===== src/rtl/btn_cmd_tx_queue.sv =====
// btn_cmd_tx_queue
//
// Turns debounced single-cycle button pulses into ASCII command bytes for a
// UART transmitter. Each press sets a pending bit. The lowest pending button
// is moved into a small FIFO, and the FIFO head is handed to the UART through
// a start/busy handshake.
//
// Ports:
//   clk          system clock
//   reset        synchronous, active-high reset
//   i_btn_pulse  one-cycle press pulses, bit n = button n
//   i_tx_busy    UART TX busy, high while a frame is shifting
//   o_tx_data    byte being transmitted, held until the next pop
//   o_tx_start   one-cycle start strobe to the UART TX
//   o_full       FIFO full (registered)
//   o_empty      FIFO empty (registered)
//   o_drop_cnt   saturating count of presses lost on a busy pending bit
//
// Optional feature macro: BTN_CMD_CRLF_EN
//   When defined, every command byte is followed by CR (8'h0D) and then
//   LF (8'h0A). Both use the same handshake, and neither is stored in the FIFO.
module btn_cmd_tx_queue #(
    parameter int          NUM_BTN      = 4,
    parameter int          DEPTH        = 4,
    parameter logic [7:0]  CHAR_0       = 8'h55,
    parameter logic [7:0]  CHAR_1       = 8'h44,
    parameter logic [7:0]  CHAR_2       = 8'h4C,
    parameter logic [7:0]  CHAR_3       = 8'h52,
    parameter int          BUSY_TIMEOUT = 4
) (
    input  logic               clk,
    input  logic               reset,
    input  logic [NUM_BTN-1:0] i_btn_pulse,
    input  logic               i_tx_busy,
    output logic [7:0]         o_tx_data,
    output logic               o_tx_start,
    output logic               o_full,
    output logic               o_empty,
    output logic [7:0]         o_drop_cnt
);

    localparam int PW = (DEPTH > 1) ? $clog2(DEPTH) : 1;
    localparam int CW = PW + 1;
    localparam int TW = $clog2(BUSY_TIMEOUT + 1);
    localparam int DW = $clog2(NUM_BTN + 1);

`ifdef BTN_CMD_CRLF_EN
    typedef enum logic [2:0] {
        S_IDLE, S_WAIT_BUSY, S_WAIT_DONE, S_SEND_CR, S_SEND_LF
    } state_t;
    localparam logic [1:0] PH_CMD = 2'd0;
    localparam logic [1:0] PH_CR  = 2'd1;
    localparam logic [1:0] PH_LF  = 2'd2;
    logic [1:0] phase, phase_nxt;
`else
    typedef enum logic [1:0] {
        S_IDLE, S_WAIT_BUSY, S_WAIT_DONE
    } state_t;
`endif

    function automatic logic [7:0] char_of(input int idx);
        case (idx)
            0:       char_of = CHAR_0;
            1:       char_of = CHAR_1;
            2:       char_of = CHAR_2;
            default: char_of = CHAR_3;
        endcase
    endfunction

    function automatic logic [7:0] sat_add(input logic [7:0] a, input logic [DW-1:0] n);
        logic [8:0] s;
        s = {1'b0, a} + 9'(n);
        sat_add = s[8] ? 8'hFF : s[7:0];
    endfunction

    logic [NUM_BTN-1:0] pending, pend_low, pend_clr, drops;
    logic [7:0]         mem [DEPTH];
    logic [PW-1:0]      wr_ptr, rd_ptr;
    logic [CW-1:0]      count, count_nxt;
    logic [7:0]         push_char, data_nxt;
    logic [DW-1:0]      drop_n;
    logic               push, pop, load, start_nxt;
    state_t             state, state_nxt, byte_done_state;
    logic [TW-1:0]      tcnt, tcnt_nxt;

    // Pending capture and push selection. The lowest set pending bit is
    // isolated with the two's-complement trick.
    always_comb begin
        pend_low  = pending & (~pending + NUM_BTN'(1));
        push      = (|pending) && (!o_full || pop);
        pend_clr  = push ? pend_low : '0;
        // A pulse on a bit being pushed this cycle simply re-arms it.
        drops     = i_btn_pulse & pending & ~pend_clr;
        drop_n    = DW'($countones(drops));
        push_char = '0;
        for (int i = 0; i < NUM_BTN; i++) begin
            if (pend_low[i]) push_char = char_of(i);
        end
        count_nxt = count + CW'(push) - CW'(pop);
    end

    // Handshake FSM: next state and strobes.
    always_comb begin
        state_nxt = state;
        tcnt_nxt  = tcnt;
        pop       = 1'b0;
        load      = 1'b0;
        start_nxt = 1'b0;
        data_nxt  = mem[rd_ptr];
`ifdef BTN_CMD_CRLF_EN
        phase_nxt = phase;
        if (phase == PH_CMD)     byte_done_state = S_SEND_CR;
        else if (phase == PH_CR) byte_done_state = S_SEND_LF;
        else                     byte_done_state = S_IDLE;
`else
        byte_done_state = S_IDLE;
`endif
        case (state)
            S_IDLE: begin
                if (!o_empty && !i_tx_busy) begin
                    pop       = 1'b1;
                    load      = 1'b1;
                    start_nxt = 1'b1;
                    tcnt_nxt  = '0;
                    state_nxt = S_WAIT_BUSY;
`ifdef BTN_CMD_CRLF_EN
                    phase_nxt = PH_CMD;
`endif
                end
            end
            S_WAIT_BUSY: begin
                // A UART that never raises busy is treated as having sent the byte.
                if (i_tx_busy)                              state_nxt = S_WAIT_DONE;
                else if (tcnt == TW'(BUSY_TIMEOUT - 1))     state_nxt = byte_done_state;
                else                                        tcnt_nxt  = tcnt + 1'b1;
            end
            S_WAIT_DONE: begin
                if (!i_tx_busy) state_nxt = byte_done_state;
            end
`ifdef BTN_CMD_CRLF_EN
            S_SEND_CR: begin
                if (!i_tx_busy) begin
                    load      = 1'b1;
                    data_nxt  = 8'h0D;
                    start_nxt = 1'b1;
                    tcnt_nxt  = '0;
                    phase_nxt = PH_CR;
                    state_nxt = S_WAIT_BUSY;
                end
            end
            S_SEND_LF: begin
                if (!i_tx_busy) begin
                    load      = 1'b1;
                    data_nxt  = 8'h0A;
                    start_nxt = 1'b1;
                    tcnt_nxt  = '0;
                    phase_nxt = PH_LF;
                    state_nxt = S_WAIT_BUSY;
                end
            end
`endif
            default: state_nxt = S_IDLE;
        endcase
    end

    always_ff @(posedge clk) begin
        if (reset) begin
            state <= S_IDLE;
            tcnt  <= '0;
`ifdef BTN_CMD_CRLF_EN
            phase <= PH_CMD;
`endif
        end else begin
            state <= state_nxt;
            tcnt  <= tcnt_nxt;
`ifdef BTN_CMD_CRLF_EN
            phase <= phase_nxt;
`endif
        end
    end

    always_ff @(posedge clk) begin
        if (reset) begin
            pending    <= '0;
            wr_ptr     <= '0;
            rd_ptr     <= '0;
            count      <= '0;
            o_full     <= 1'b0;
            o_empty    <= 1'b1;
            o_drop_cnt <= '0;
            o_tx_start <= 1'b0;
            o_tx_data  <= '0;
        end else begin
            pending    <= (pending & ~pend_clr) | i_btn_pulse;
            count      <= count_nxt;
            o_full     <= (count_nxt == CW'(DEPTH));
            o_empty    <= (count_nxt == '0);
            o_drop_cnt <= sat_add(o_drop_cnt, drop_n);
            o_tx_start <= start_nxt;
            if (push) wr_ptr <= wr_ptr + 1'b1;
            if (pop)  rd_ptr <= rd_ptr + 1'b1;
            if (load) o_tx_data <= data_nxt;
        end
    end

    // Storage needs no reset; the pointers define what is valid.
    always_ff @(posedge clk) begin
        if (push) mem[wr_ptr] <= push_char;
    end

endmodule


===== config.mk =====
export PLATFORM = asap7
export DESIGN_NAME = btn_cmd_tx_queue
export DESIGN_NICKNAME = d
export VERILOG_FILES = /design/src/rtl/btn_cmd_tx_queue.sv
export SDC_FILE = /design/constraint.sdc
export NUM_CORES = 1
export LEC_CHECK = 0
export BUFFER_PORTS_ARGS = -buffer_cell BUFx2_ASAP7_75t_R
export CORE_MARGIN = 2
export CORE_UTILIZATION = 40
export CORNER = BC
export CTS_CLUSTER_DIAMETER = 15
export CTS_CLUSTER_SIZE = 12
export DETAILED_ROUTE_END_ITERATION = 10
export GPL_ROUTABILITY_DRIVEN = 0
export PLACE_DENSITY = 0.7
export SLEW_MARGIN = 20
export SYNTH_ARGS = -nofsm -noshare
export SYNTH_HDL_FRONTEND = slang
export SYNTH_SLANG_ARGS = --single-unit

===== constraint.sdc =====
# times in ps, capacitances in fF
create_clock -name clk -period 310 [get_ports clk]
set_input_delay 15.5 -clock clk [delete_from_list [all_inputs] [get_ports clk]]
set_output_delay 15.5 -clock clk [all_outputs]
set_load 0.5 [all_outputs]

== After elaboration in Yosys (flattened, before gate mapping) ==
Memories as Yosys holds them, arrays and structs flattened. A register that Yosys moved wholly into a read port is not among the register bits.
Cells that the tools add are included.

* Flip-flop bits (word level): 27
* Memory bits (writable): 32
* Logic and storage cells: 68
* Memories kept: 1

{| class="wikitable"
|+ Memories
! name !! words !! bits a word !! rd ports !! clocked after Yosys merged registers in !! write ports !! RTL line !! source
|-
| mem || 4 || 8 || 1 || 1 || 1 || 77 || <nowiki>logic [7:0] mem [DEPTH];</nowiki>
|}

* Add/sub/neg operators: 10
* Eq/ne operators: 9
* Mux-type cells: 19
* Bitwise logic cells: 7
* Reductions and logical operators: 12

{| class="wikitable"
|+ Operator list
! kind !! number
|-
| 2-to-1 mux 8 bit || 4
|-
| bitwise AND 4 bit || 4
|-
| adder 8 x 3 -> 9 bit || 1
|-
| 2-to-1 mux 3 bit || 3
|-
| 2-to-1 mux 2 bit || 4
|-
| != test 2 bit, second input constant || 4
|-
| NOT 4 bit || 2
|-
| 2-to-1 mux 7 bit || 1
|-
| case mux 2 bit (3 select lines) || 1
|-
| case mux 3 bit (2 select lines) || 1
|-
| adder 1 x 1 -> 2 bit || 2
|-
| adder 2 x 1 -> 2 bit, second input constant || 2
|-
| adder 4 x 1 -> 4 bit, second input constant || 1
|-
| 2-to-1 mux 1 bit || 4
|-
| 2-to-1 mux 4 bit || 1
|-
| OR 4 bit || 1
|-
| AND reduction 4 bit || 1
|-
| OR reduction 4 bit || 1
|-
| adder 2 x 2 -> 3 bit || 1
|-
| adder 3 x 1 -> 3 bit || 1
|-
| adder 3 x 1 -> 3 bit, second input constant || 1
|-
| equality test 3 x 2 -> 1 bit, second input constant || 1
|-
| equality test 3 bit, second input constant || 1
|-
| logical NOT 1 bit || 3
|-
| other kinds (10) || 11
|}

== Longest topological paths before layout ==
Gate-level depths: netlist of the first run.

* Depth after elaboration: 13
* Depth in mapped cells: 14
* Depth with buffers taken out: 13

== Worst setup path before layout of the first run ==
OpenSTA, ideal clock, no wires.

* Path type: flip-flop to flip-flop
* Start: register state[0]
* End: register o_drop_cnt[0]
* Setup time: 13.9 ps
* Arrival: 286.5 ps
* Path slack: 9.6 ps
* Stages on the path, launching flop included: 14
* Cell sequence: DFFHQNx1 -> NAND2x1 -> OA31x2 -> AND2x2 -> NAND2x1 -> FAx1 -> INVx1 -> FAx1 -> INVx1 -> MAJx2 -> OR3x1 -> OR2x2 -> BUFx2 -> AOI21x1

* Longest elaborated chain between the ends: 11
* Elaborated cells on any way between the ends: 12
* Classes of those cells: add/sub: 4; mux: 3; bitwise: 2; reduce/logical: 3

{| class="wikitable"
|+ Ends and longest elaborated chain
! item !! RTL line !! source
|-
| start: declaration || 83 || <nowiki>state_t state, state_nxt, byte_done_state;</nowiki>
|-
| start signal: assignment || 174 || <nowiki>state <= state_nxt;</nowiki>
|-
| logical NOT 2 bit * || 118 || <nowiki>case (state)</nowiki>
|-
| 2-to-1 mux 1 bit * || 118 ||
|-
| logical OR 1 bit * || 90 || <nowiki>push = (|pending) && (!o_full || pop);</nowiki>
|-
| logical AND 1 bit * || 90 ||
|-
| 2-to-1 mux 4 bit * || 91 || <nowiki>pend_clr = push ? pend_low : '0;</nowiki>
|-
| NOT 4 bit * || 93 || <nowiki>drops = i_btn_pulse & pending & ~pend_clr;</nowiki>
|-
| bitwise AND 4 bit * || 93 ||
|-
| adder 1 x 1 -> 2 bit (implied by the code) || 94 || <nowiki>drop_n = DW'($countones(drops));</nowiki>
|-
| adder 2 x 2 -> 3 bit (implied by the code) * || 94 ||
|-
| adder 8 x 3 -> 9 bit * || 72 || <nowiki>s = {1'b0, a} + 9'(n);</nowiki>
|-
| 2-to-1 mux 8 bit * || 73 || <nowiki>sat_add = s[8] ? 8'hFF : s[7:0];</nowiki>
|-
| end signal: assignment || 198 || <nowiki>o_drop_cnt <= sat_add(o_drop_cnt, drop_n);</nowiki>
|-
| end: declaration || 39 || <nowiki>output logic [7:0] o_drop_cnt</nowiki>
|}

Mark *: on every way between the ends. The rest lies on a longest branch, timed or not.
A chain may end at the register's enable or synchronous reset.

== Worst setup path after layout of the first run ==
* Start: register o_empty
* End: register o_drop_cnt[4]

* Longest elaborated chain between the ends: 13
* Elaborated cells on any way between the ends: 14
* Classes of those cells: add/sub: 4; mux: 4; bitwise: 2; reduce/logical: 4

{| class="wikitable"
|+ Ends and longest elaborated chain
! item !! RTL line !! source
|-
| start: declaration || 38 || <nowiki>output logic o_empty,</nowiki>
|-
| start signal: assignment || 197 || <nowiki>o_empty <= (count_nxt == '0);</nowiki>
|-
| logical NOT 1 bit * || 120 || <nowiki>if (!o_empty && !i_tx_busy) begin</nowiki>
|-
| logical AND 1 bit * || 120 ||
|-
| 2-to-1 mux 1 bit * || 120 ||
|-
| 2-to-1 mux 1 bit * || 118 ||
|-
| logical OR 1 bit * || 90 ||
|-
| logical AND 1 bit * || 90 ||
|-
| 2-to-1 mux 4 bit * || 91 ||
|-
| NOT 4 bit * || 93 ||
|-
| bitwise AND 4 bit * || 93 ||
|-
| adder 1 x 1 -> 2 bit (implied by the code) || 94 ||
|-
| adder 2 x 2 -> 3 bit (implied by the code) * || 94 ||
|-
| adder 8 x 3 -> 9 bit * || 72 ||
|-
| 2-to-1 mux 8 bit * || 73 ||
|}

Marked as above.

==> results of run 1 <==
## registers in the layout (all words and copies together) (netlist names)
register,flops
mem,24
o_drop_cnt,8
o_tx_data,6
pending,4
count,3
tcnt,3
rd_ptr,2
state,2
wr_ptr,2
o_empty,1
o_full,1
o_tx_start,1
## metal layers
| metal | track usage | share of wire | vias up |
|---|---|---|---|
| M7 | 0 | 0 | - |
| M6 | 0 | 0 | 0 |
| M5 | 0.0132 | 0.023 | 0 |
| M4 | 0.0199 | 0.083 | 23 |
| M3 | 0.0782 | 0.45 | 114 |
| M2 | 0.0961 | 0.44 | 1388 |
| M1 | - | - | 1089 |
## cell families (layout without fill, tap and decap cells)
| family | count (synthesis) | in the layout | synth area share |
|---|---|---|---|
| AO/OA/AOI/OAI | 75 | 75 | 0.205 |
| XOR/XNOR | 7 | 7 | 0.0280 |
| adder cells (fa/ha/maj) | 4 | 4 | 0.0185 |
| buffers and inverters | 64 | 103 | 0.0894 |
| flip-flops | 57 | 57 | 0.414 |
| other | 1 | 2 | 0.00109 |
| AND/OR/NAND/NOR | 106 | 106 | 0.244 |
## Yosys cell counts (9+ instances only)
library cell | n | area share
OA211x2 | 9 | 0.026
AND2x2 | 15 | 0.033
OR3x1 | 13 | 0.028
AOI21x1 | 19 | 0.055
OA21x2 | 21 | 0.053
INVx1 | 45 | 0.049
BUFx2 | 9 | 0.016
AND3x1 | 10 | 0.022
AO21x1 | 17 | 0.037
DFFHQNx1 | 57 | 0.41
NAND2x1 | 35 | 0.076
NOR2x1 | 10 | 0.022
## power groups by stage
stage,clock (mW),combinational [mW],sequential [mW]
after floorplan,0,0.212,0.428
after global placement,0,0.220,0.436
after detailed placement,0,0.221,0.436
after CTS,0.196,0.226,0.425
after global routing,0.205,0.238,0.428
final,0.193,0.227,0.425
## stage by stage
| stage | power, mW | cell area (um2) | setup slack [ps] | hold WS [ps] | TNS [ps] |
|---|---|---|---|---|---|
| floorplan | 0.640 | 40.2 | 9.61 | 15.0 | 0 |
| CTS | 0.847 | 45.0 | 10.2 | 9.23 | 0 |
| detailed placement | 0.658 | 42.7 | 16.3 | 32.4 | 0 |
| finish | 0.845 | 45.3 | 9.53 | 10.2 | 0 |
| global route | 0.871 | 45.3 | -1.08 | 7.59 | -1.08 |
| global placement | 0.656 | 42.7 | 19.9 | 32.4 | 0 |
## worst max-delay path by stage
stage,startpoint,end,slack [ps],depth (start not counted)
2_1_floorplan,state[0],o_drop_cnt[0],10,13
4_1_cts,state[0],o_drop_cnt[0],10,12
3_3_place_gp,o_full,o_drop_cnt[0],20,12
5_1_grt,o_empty,o_drop_cnt[4],-1,12
6_report,o_empty,o_drop_cnt[4],10,12
3_5_place_dp,state[0],o_drop_cnt[0],16,12
## worst max-delay path, delay by kind of cell, from the launching register on
| family | cells | cell delay (ps) |
|---|---|---|
| compound gates | 2 | 36 |
| fa+ha+maj | 3 | 80 |
| buf+inv | 2 | 31 |
| flops | 1 | 44 |
| xor+xnor | 1 | 26 |
| simple gates | 4 | 70 |
## what timing repair did
| item | 4_1_cts | 5_1_grt |
|---|---|---|
| setup buffers | 0 | 2 |
| hold endpoints to repair | 12 | 0 |
| hold buffers | 12 | 0 |
| setup endpoints to repair | 0 | 5 |
| gates resized for setup | 0 | 1 |
## area by class of cell
| class | instances | share of cell area |
|---|---|---|
| tie | 2 | 0.00193 |
| timing repair buffer | 40 | 0.0660 |
| clock inverter | 1 | 0.00161 |
| clock buffer | 15 | 0.0306 |
| multi-input combinational | 192 | 0.440 |
| inverter | 47 | 0.0460 |
| sequential | 57 | 0.367 |
| tap | 72 | 0.0464 |
==> results.ini, run 1 <==
[setup_path]
reg2reg_from=o_empty
path_class=flop to flop
arrival_ps=333
cp_max_fo=6
r2r_cells=12
critPathSlowestCell=DFFHQNx1
crit_path_start_kind=flop
cp-end-kind=flop
cp_data_required_time_ps=342
crit_chain=NAND2x1 -> OA31x2 -> AND2x2 -> NAND2x1 -> FAx1 -> INVx1 -> FAx1 -> INVx1 -> FAx1 -> AND3x1 -> XNOR2x2 -> AOI21x1
reg2reg_to=o_drop_cnt[4]
crit_top_cell=FAx1
max_stage_delay_ps=45
rrSetupSlack_ps=10

[route]
viasPerCell=6.14
wl_m3_um=299
drc=0
via_count=2614
wire_per_inst_um=1.56
drt_iter0_markers=72
m2_length_um=293
wirelength_um=663
wl_m4_um=55
drt_pass1_iterations=2
antenna_left=0

[run_status]
outcome=finished clean

[placement]
dp_hpwl_um=481
place_inst=396
numPortBuffers=23

[final_layout]
synthToLayoutAreaGrowth_pct=12.9
final_cell_mix=57 x DFFHQNx1, 46 x BUFx2, 45 x INVx1
num-fill-cells=483
drive_gt1_frac=0.367
multiInputGateArea_um2=19.9
regArea_um2=16.6
postLayoutCoreUtil=0.469
final_cells=426
antenna_cells=0
fin_nets=359
layout_commonest_cell=DFFHQNx1

[sta]
relSlewSlack=0.641
worst_slew_pin_slew_ps=115
max_freq_mhz=3330
finalSetupViolCount=0
fin_skew_ps=3.49
finalCriticalPeriod_ps=300
finalCritPeriodShare=0.969
finalHoldViolations=0
drv_slew=0

[logic_synthesis]
avgSynthCellArea_um2=0.128
synthArstFlopShare=0
seq_area_frac_synth=0.414
synth-seq-cells=57
ys.flop_type=DFFHQNx1
synth_cell_types=38
synth_cells=314
syn_area_um2=40.1
yosys_warnings=1

[worst_hold_path]
hold_path_end=pending[2]
hold_path.class=input pin to flop
hold_depth=4
hp-start=i_btn_pulse[2]

[grt]
grt_pass1_wl_um=1090
grt.total_usage=0.0423
grt_pass1_vias=2360
overflow=0
grt_max_degree=21

[floorplanning]
start_util=0.415
ioPinCount=26
num_rows=36
die_h_um=14.0
core_area_um2=96.6
die_x_um=14.0
dieArea_um2=196

[pwr]
p_leak_nw=28.0
vdd_drop_max_uv=4290
comb_power_share=0.268
power.density_nw_per_um2=18700
switchingPower_mw=0.246
switching_share=0.291
clkPwrFrac=0.229
internal-power_mw=0.599
seqPwrFrac=0.503

[clocking]
clock-sinks=57
clk_latency_ps=44
htreeDepth=3
cts_buffers=9
clk_transition_reported_paths_ps=21
clockRootBuffer=BUFx2
cts.path.max_buffers=2
tritoncts=built

[flow_run]
cap_violations=0

Power figures use the tool's default switching activity.
==> run 2: changes to the inputs <==
--- a/config.mk
+++ b/config.mk
@@ -13,6 +13,7 @@
 export CTS_CLUSTER_SIZE = 12
 export DETAILED_ROUTE_END_ITERATION = 10
 export GPL_ROUTABILITY_DRIVEN = 0
+export MAX_ROUTING_LAYER = M5
 export PLACE_DENSITY = 0.7
 export SLEW_MARGIN = 20
 export SYNTH_ARGS = -nofsm -noshare
==> constraint.sdc (replaced) <==
# times in ps, capacitances in fF
create_clock -name clk -period 355 [get_ports clk]
set_input_delay 17.75 -clock clk [delete_from_list [all_inputs] [get_ports clk]]
set_output_delay 17.75 -clock clk [all_outputs]
set_load 0.5 [all_outputs]
==> run 2 against run 1 <==
  * Sequential power fell by 12%
  * Non-clock buffer count decreased by 7
  * Sequential share of layout area up 0.49 points
  * Clock-buffer cell count unchanged
  * Maximum frequency decreased by 4.1%
  * Setup slack improved by 32 ps
  * Register-to-register slack better by 32 ps
  * Die area is the same
  * Largest cell class unchanged
  * Final area decreased by 1.3%
  * Routed wire length is 1.2% higher
  * Critical path depth is the same
==> results.ini, run 2 (synthesis results as in run 1) <==
[setup_path]
reg2reg_to=o_drop_cnt[0]
path_delay_family=simple AND/OR/NAND/NOR gates
arrival_ps=346  ; +13 ps
cp_max_fo=7  ; +1
path_depth=12  ; unchanged
critPathSlowestCell=DFFHQNx1
cp_data_required_time_ps=387  ; +45 ps
cp-end-kind=flop
path_class=flop to flop
max_stage_delay_ps=57  ; +13 ps
startpoint=state[1]
r2r_cells=12  ; unchanged
reg2reg_from=state[1]
rrSetupSlack_ps=42  ; +32 ps
crit_chain=INVx2 -> OA31x2 -> AND2x2 -> NAND2x1 -> FAx1 -> INVx1 -> FAx1 -> INVx1 -> MAJx2 -> OR3x1 -> OR2x2 -> AOI21x1
crit_path_start_kind=flop
path_buf_inv=3  ; +1

[worst_hold_path]
hold_path.class=input pin to flop
hold_depth=2  ; -2
hp-start=reset
hold_path_end=o_drop_cnt[3]

[placement]
dp_hpwl_um=487  ; +1.4%
numPortBuffers=23  ; unchanged
place_area_um2=42.4  ; -0.61%

[final_layout]
antenna_cells=0  ; unchanged
final_cell_mix=57 x DFFHQNx1, 45 x INVx1, 45 x BUFx2
layout_commonest_cell=DFFHQNx1
top_register=mem
num-fill-cells=485  ; +0.41%
biggestRegsByFlops=mem x24, o_drop_cnt x8, o_tx_data x6
drive_gt1_frac=0.354  ; -0.0128
synthToLayoutAreaGrowth_pct=11.4
largest_reg_flops=24  ; unchanged
postLayoutCoreUtil=0.463  ; -0.00619
design_area_um2=44.7  ; -1.3%
fin_nets=352  ; -1.9%

[clocking]
htreeDepth=3  ; unchanged
cts.path.max_buffers=2  ; unchanged
cts_buffers=9  ; unchanged
tritoncts=built
clockRootBuffer=BUFx2
clock-sinks=57  ; unchanged
clk_latency_ps=45  ; about the same
ctsResizeCount=0  ; unchanged
cts_setup_buffers=0  ; unchanged
clk_transition_reported_paths_ps=21  ; about the same

[grt]
overflow=0  ; unchanged
grt_max_degree=21  ; unchanged
grt_pass1_wl_um=1120  ; +2.5%
grt.total_usage=0.0567  ; +0.0144
grt_pass1_vias=2426  ; +2.8%

[sta]
finalCriticalPeriod_ps=313  ; +12.9 ps
timing.hold.ws_ps=1.70  ; -8.54 ps
fin_skew_ps=3.54  ; +0.0458 ps
drv_slew=0  ; unchanged
worst_slew_pin_slew_ps=114  ; -0.688 ps
finalCritPeriodShare=0.883  ; -0.0864
relSlewSlack=0.644  ; +0.00215
finalHoldViolations=0  ; unchanged
max_freq_mhz=3190  ; -4.1%
finalSetupViolCount=0  ; unchanged
rsz0062_at_grt=false
fin_setup_tns_ps=0  ; unchanged

[route]
m2_length_um=296  ; +1.0%
wirelength_um=671  ; +1.2%
drc=0  ; unchanged
wire_per_inst_um=1.60  ; +2.9%
wl_m4_um=48  ; -13%
drt_pass1_iterations=3  ; +1
top_layer=M5
drt_iter0_markers=84  ; +17%
wl_m3_um=308  ; +3.0%
via_count=2555  ; -2.3%
antenna_left=0  ; unchanged
viasPerCell=6.10  ; -0.62%

[floorplanning]
start_util=0.415  ; unchanged
ioPinCount=26  ; unchanged
num_rows=36  ; unchanged
dieArea_um2=196  ; unchanged
core_area_um2=96.6  ; unchanged
die_h_um=14.0  ; unchanged
die_x_um=14.0  ; unchanged

[run_status]
outcome=finished clean

[pwr]
p_leak_nw=27.2  ; -2.7%
power.density_nw_per_um2=16600  ; -11%
vdd_drop_max_uv=3310  ; -23%

[flow_run]
cap_violations=0  ; unchanged

==> run 2: worst max-delay path by stage <==
stage                         end  slack (ps)
floorplan           o_drop_cnt[0]          55
global placement    o_drop_cnt[0]          55
detailed placement  o_drop_cnt[1]          50
CTS                 o_drop_cnt[1]          44
global route        o_drop_cnt[1]          31
finish              o_drop_cnt[0]          42
==> run 2: area by class of cell <==
cell class	instances	area (um2)	area share
Clock buffer	15	1.46	0.0326
Clock inverter	1	0.0729	0.00163
Inverter	47	2.08	0.0467
Sequential cell	57	16.6	0.372
Multi-Input combinational cell	192	19.9	0.444
Timing Repair Buffer	33	2.41	0.0538
Tie cell	2	0.0875	0.00196
Tap cell	72	2.10	0.0470
==> run 2: metal layers <==
layer | GRT usage | up-vias
M7 | - | -
M6 | - | 0
M5 | 0.0130 | 0
M4 | 0.0221 | 21
M3 | 0.0815 | 93
M2 | 0.0967 | 1366
M1 | - | 1075
==> run 2: stage by stage <==
stage / worst slack, ps / instances / total power, mW
6_report: 41.6 / 419 / 0.744
5_1_grt: 31.3 / 419 / 0.768
4_1_cts: 44.0 / 419 / 0.747
3_5_place_dp: 50.4 / 393 / 0.573
3_3_place_gp: 55.3 / 393 / 0.572
2_1_floorplan: 54.6 / 315 / 0.559
==> run 2: what timing repair did <==
item	4_1_cts	5_1_grt
endpoints found under the hold margin	5	0
setup endpoints to repair	0	0
hold buffers	10	0
==> run 2: power by group <==
| group | internal (mW) | leakage (nW) | switching (mW) |
|---|---|---|---|
| sequential | 0.329 | 8.87 | 0.0427 |
| combinational | 0.111 | 17.3 | 0.0833 |
| clock | 0.0900 | 1.11 | 0.0881 |
==> run 3: changes to the inputs <==
--- a/config.mk
+++ b/config.mk
@@ -15,6 +15,7 @@
 export GPL_ROUTABILITY_DRIVEN = 0
 export MAX_ROUTING_LAYER = M5
 export PLACE_DENSITY = 0.7
+export RECOVER_POWER = 100
 export SLEW_MARGIN = 20
 export SYNTH_ARGS = -nofsm -noshare
 export SYNTH_HDL_FRONTEND = slang
==> run 3 against run 2 <==
  * Clock-buffer cell count stayed put
  * Total power decreased by 0.19%
  * Global-route usage did not move
  * Hold slack got worse by 0.24 ps
  * Clock skew down 0.076 ps
  * Routed wire length increased by 0.15%
  * Critical endpoint unchanged
  * Largest cell class unchanged
  * Largest power group unchanged
==> results.ini, run 3 (synthesis results as in run 1) <==
[run_status]
outcome=finished clean

[sta]
timing.hold.ws_ps=1.46  ; -0.238 ps
worst_slew_pin_slew_ps=114  ; +0.114 ps
worst_slack_ps=35.1  ; -6.48 ps
rsz0062_at_grt=false
finalCritPeriodShare=0.901  ; +0.0183
max_freq_mhz=3130  ; -2.0%
finalHoldViolations=0  ; unchanged
finalSetupViolCount=0  ; unchanged
fin_setup_tns_ps=0  ; unchanged
fin_skew_ps=3.46  ; -0.0762 ps
relSlewSlack=0.643  ; about the same
drv_slew=0  ; unchanged
finalCriticalPeriod_ps=320  ; +6.48 ps

[final_layout]
final_cell_mix=57 x DFFHQNx1, 47 x INVx1, 45 x BUFx2
top_register=mem
antenna_cells=0  ; unchanged
drive_gt1_frac=0.334  ; -0.0202
layout_commonest_cell=DFFHQNx1
num-fill-cells=490  ; +1.0%
biggestRegsByFlops=mem x24, o_drop_cnt x8, o_tx_data x6
design_area_um2=44.6  ; -0.23%
largest_reg_flops=24  ; unchanged
fin_nets=352  ; unchanged
synthToLayoutAreaGrowth_pct=11.2

[floorplanning]
die_x_um=14.0  ; unchanged
start_util=0.415  ; unchanged
ioPinCount=26  ; unchanged
num_rows=36  ; unchanged
core_area_um2=96.6  ; unchanged
dieArea_um2=196  ; unchanged
die_h_um=14.0  ; unchanged

[worst_hold_path]
hold_path_end=o_drop_cnt[3]
hold_depth=2  ; unchanged
hold_path.class=input pin to flop
hp-start=reset

[setup_path]
cp-end-kind=flop
cp_max_fo=7  ; unchanged
arrival_ps=352  ; +6 ps
reg2reg_from=state[1]
path_class=flop to flop
r2r_cells=12  ; unchanged
crit_path_start_kind=flop
reg2reg_to=o_drop_cnt[0]
cp_data_required_time_ps=387  ; about the same
rrSetupSlack_ps=35  ; -6 ps

[grt]
grt_max_degree=21  ; unchanged
grt.total_usage=0.0567  ; unchanged
grt_pass1_vias=2426  ; unchanged
overflow=0  ; unchanged
grt_pass1_wl_um=1120  ; unchanged

[flow_run]
cap_violations=0  ; unchanged

[route]
antenna_left=0  ; unchanged
viasPerCell=6.11  ; +0.12%
wirelength_um=672  ; +0.15%
wire_per_inst_um=1.60  ; +0.15%
drc=0  ; unchanged
via_count=2558  ; +0.12%
drt_iter0_markers=78  ; -7.1%
drt_pass1_iterations=3  ; unchanged

[clocking]
cts_setup_buffers=0  ; unchanged
clk_transition_reported_paths_ps=21  ; about the same
cts_buffers=9  ; unchanged
clk_latency_ps=45  ; about the same
clock-sinks=57  ; unchanged
cts.path.max_buffers=2  ; unchanged
tritoncts=built
clockRootBuffer=BUFx2
htreeDepth=3  ; unchanged

[pwr]
p_leak_nw=27.0  ; -0.82%
vdd_drop_max_uv=3320  ; about the same
power_mw=0.743  ; -0.19%
power.density_nw_per_um2=16700  ; about the same

[placement]
place_area_um2=42.4  ; unchanged
pre_cts_slack_ps=50.4  ; unchanged
numPortBuffers=23  ; unchanged
dp_hpwl_um=487  ; unchanged

## run 3: cell count changes in the layout (fill, tap and decap cells not counted)
cell | before | now
OR4x1 | 2 | 6
OR4x2 | 6 | 2
INVx1 | 45 | 47
INVx2 | 2 | 0
AO21x1 | 17 | 18
AO21x2 | 2 | 1
## run 3: layout make-up
cell class                 instances  area (um2)  area share
tie                                2      0.0875     0.00196
inverter                          47        2.06      0.0461
clock buffer                      15        1.46      0.0327
sequential                        57        16.6       0.373
tap                               72        2.10      0.0471
timing repair buffer              33        2.41      0.0540
multi-input combinational        192        19.8       0.444
clock inverter                     1      0.0729     0.00164
## run 3: metal layers
metal  track usage  part of all wire  wire, um
M7               -                 0         0
M6               -                 0         0
M5          0.0130             0.025        17
M4          0.0221             0.073        49
M3          0.0815              0.46       309
M2          0.0967              0.44       296
## run 3: where the power goes
group	internal, mW	leakage, nW	switching [mW]
combinational	0.110	17.0	0.0833
sequential	0.329	8.87	0.0426
clock	0.0900	1.11	0.0878
## run 3: what timing repair did
item                                    in CTS  in global routing
hold buffers                                10                  0
hold endpoints to repair                     5                  0
resized for setup                            0                  0
endpoints found under the setup margin       0                  0
## run 3: critical path, stage by stage, from the launching register on
cell,delay [ps]
DFFHQNx1,56
INVx1,21
OA31x2,32
AND2x2,19
NAND2x1,10
FAx1,28
INVx1,14
FAx1,19
INVx1,15
MAJx2,25
OR3x1,25
OR2x2,28
AOI21x1,11
## run 3: how the worst max path moves through the flow
stage / slack (ps) / start / to / depth (start not counted)
6_report: 35 / state[1] / o_drop_cnt[0] / 12
3_5_place_dp: 50 / state[1] / o_drop_cnt[1] / 12
5_1_grt: 25 / state[1] / o_drop_cnt[1] / 12
3_3_place_gp: 55 / state[1] / o_drop_cnt[0] / 12
2_1_floorplan: 55 / state[0] / o_drop_cnt[0] / 13
4_1_cts: 44 / state[1] / o_drop_cnt[1] / 12
## run 3: through the flow
step / cells / util
2_1_floorplan: 315 / -
3_3_place_gp: 393 / 0.439
3_5_place_dp: 393 / 0.439
4_1_cts: 419 / 0.463
5_1_grt: 419 / 0.462
6_report: 419 / 0.462
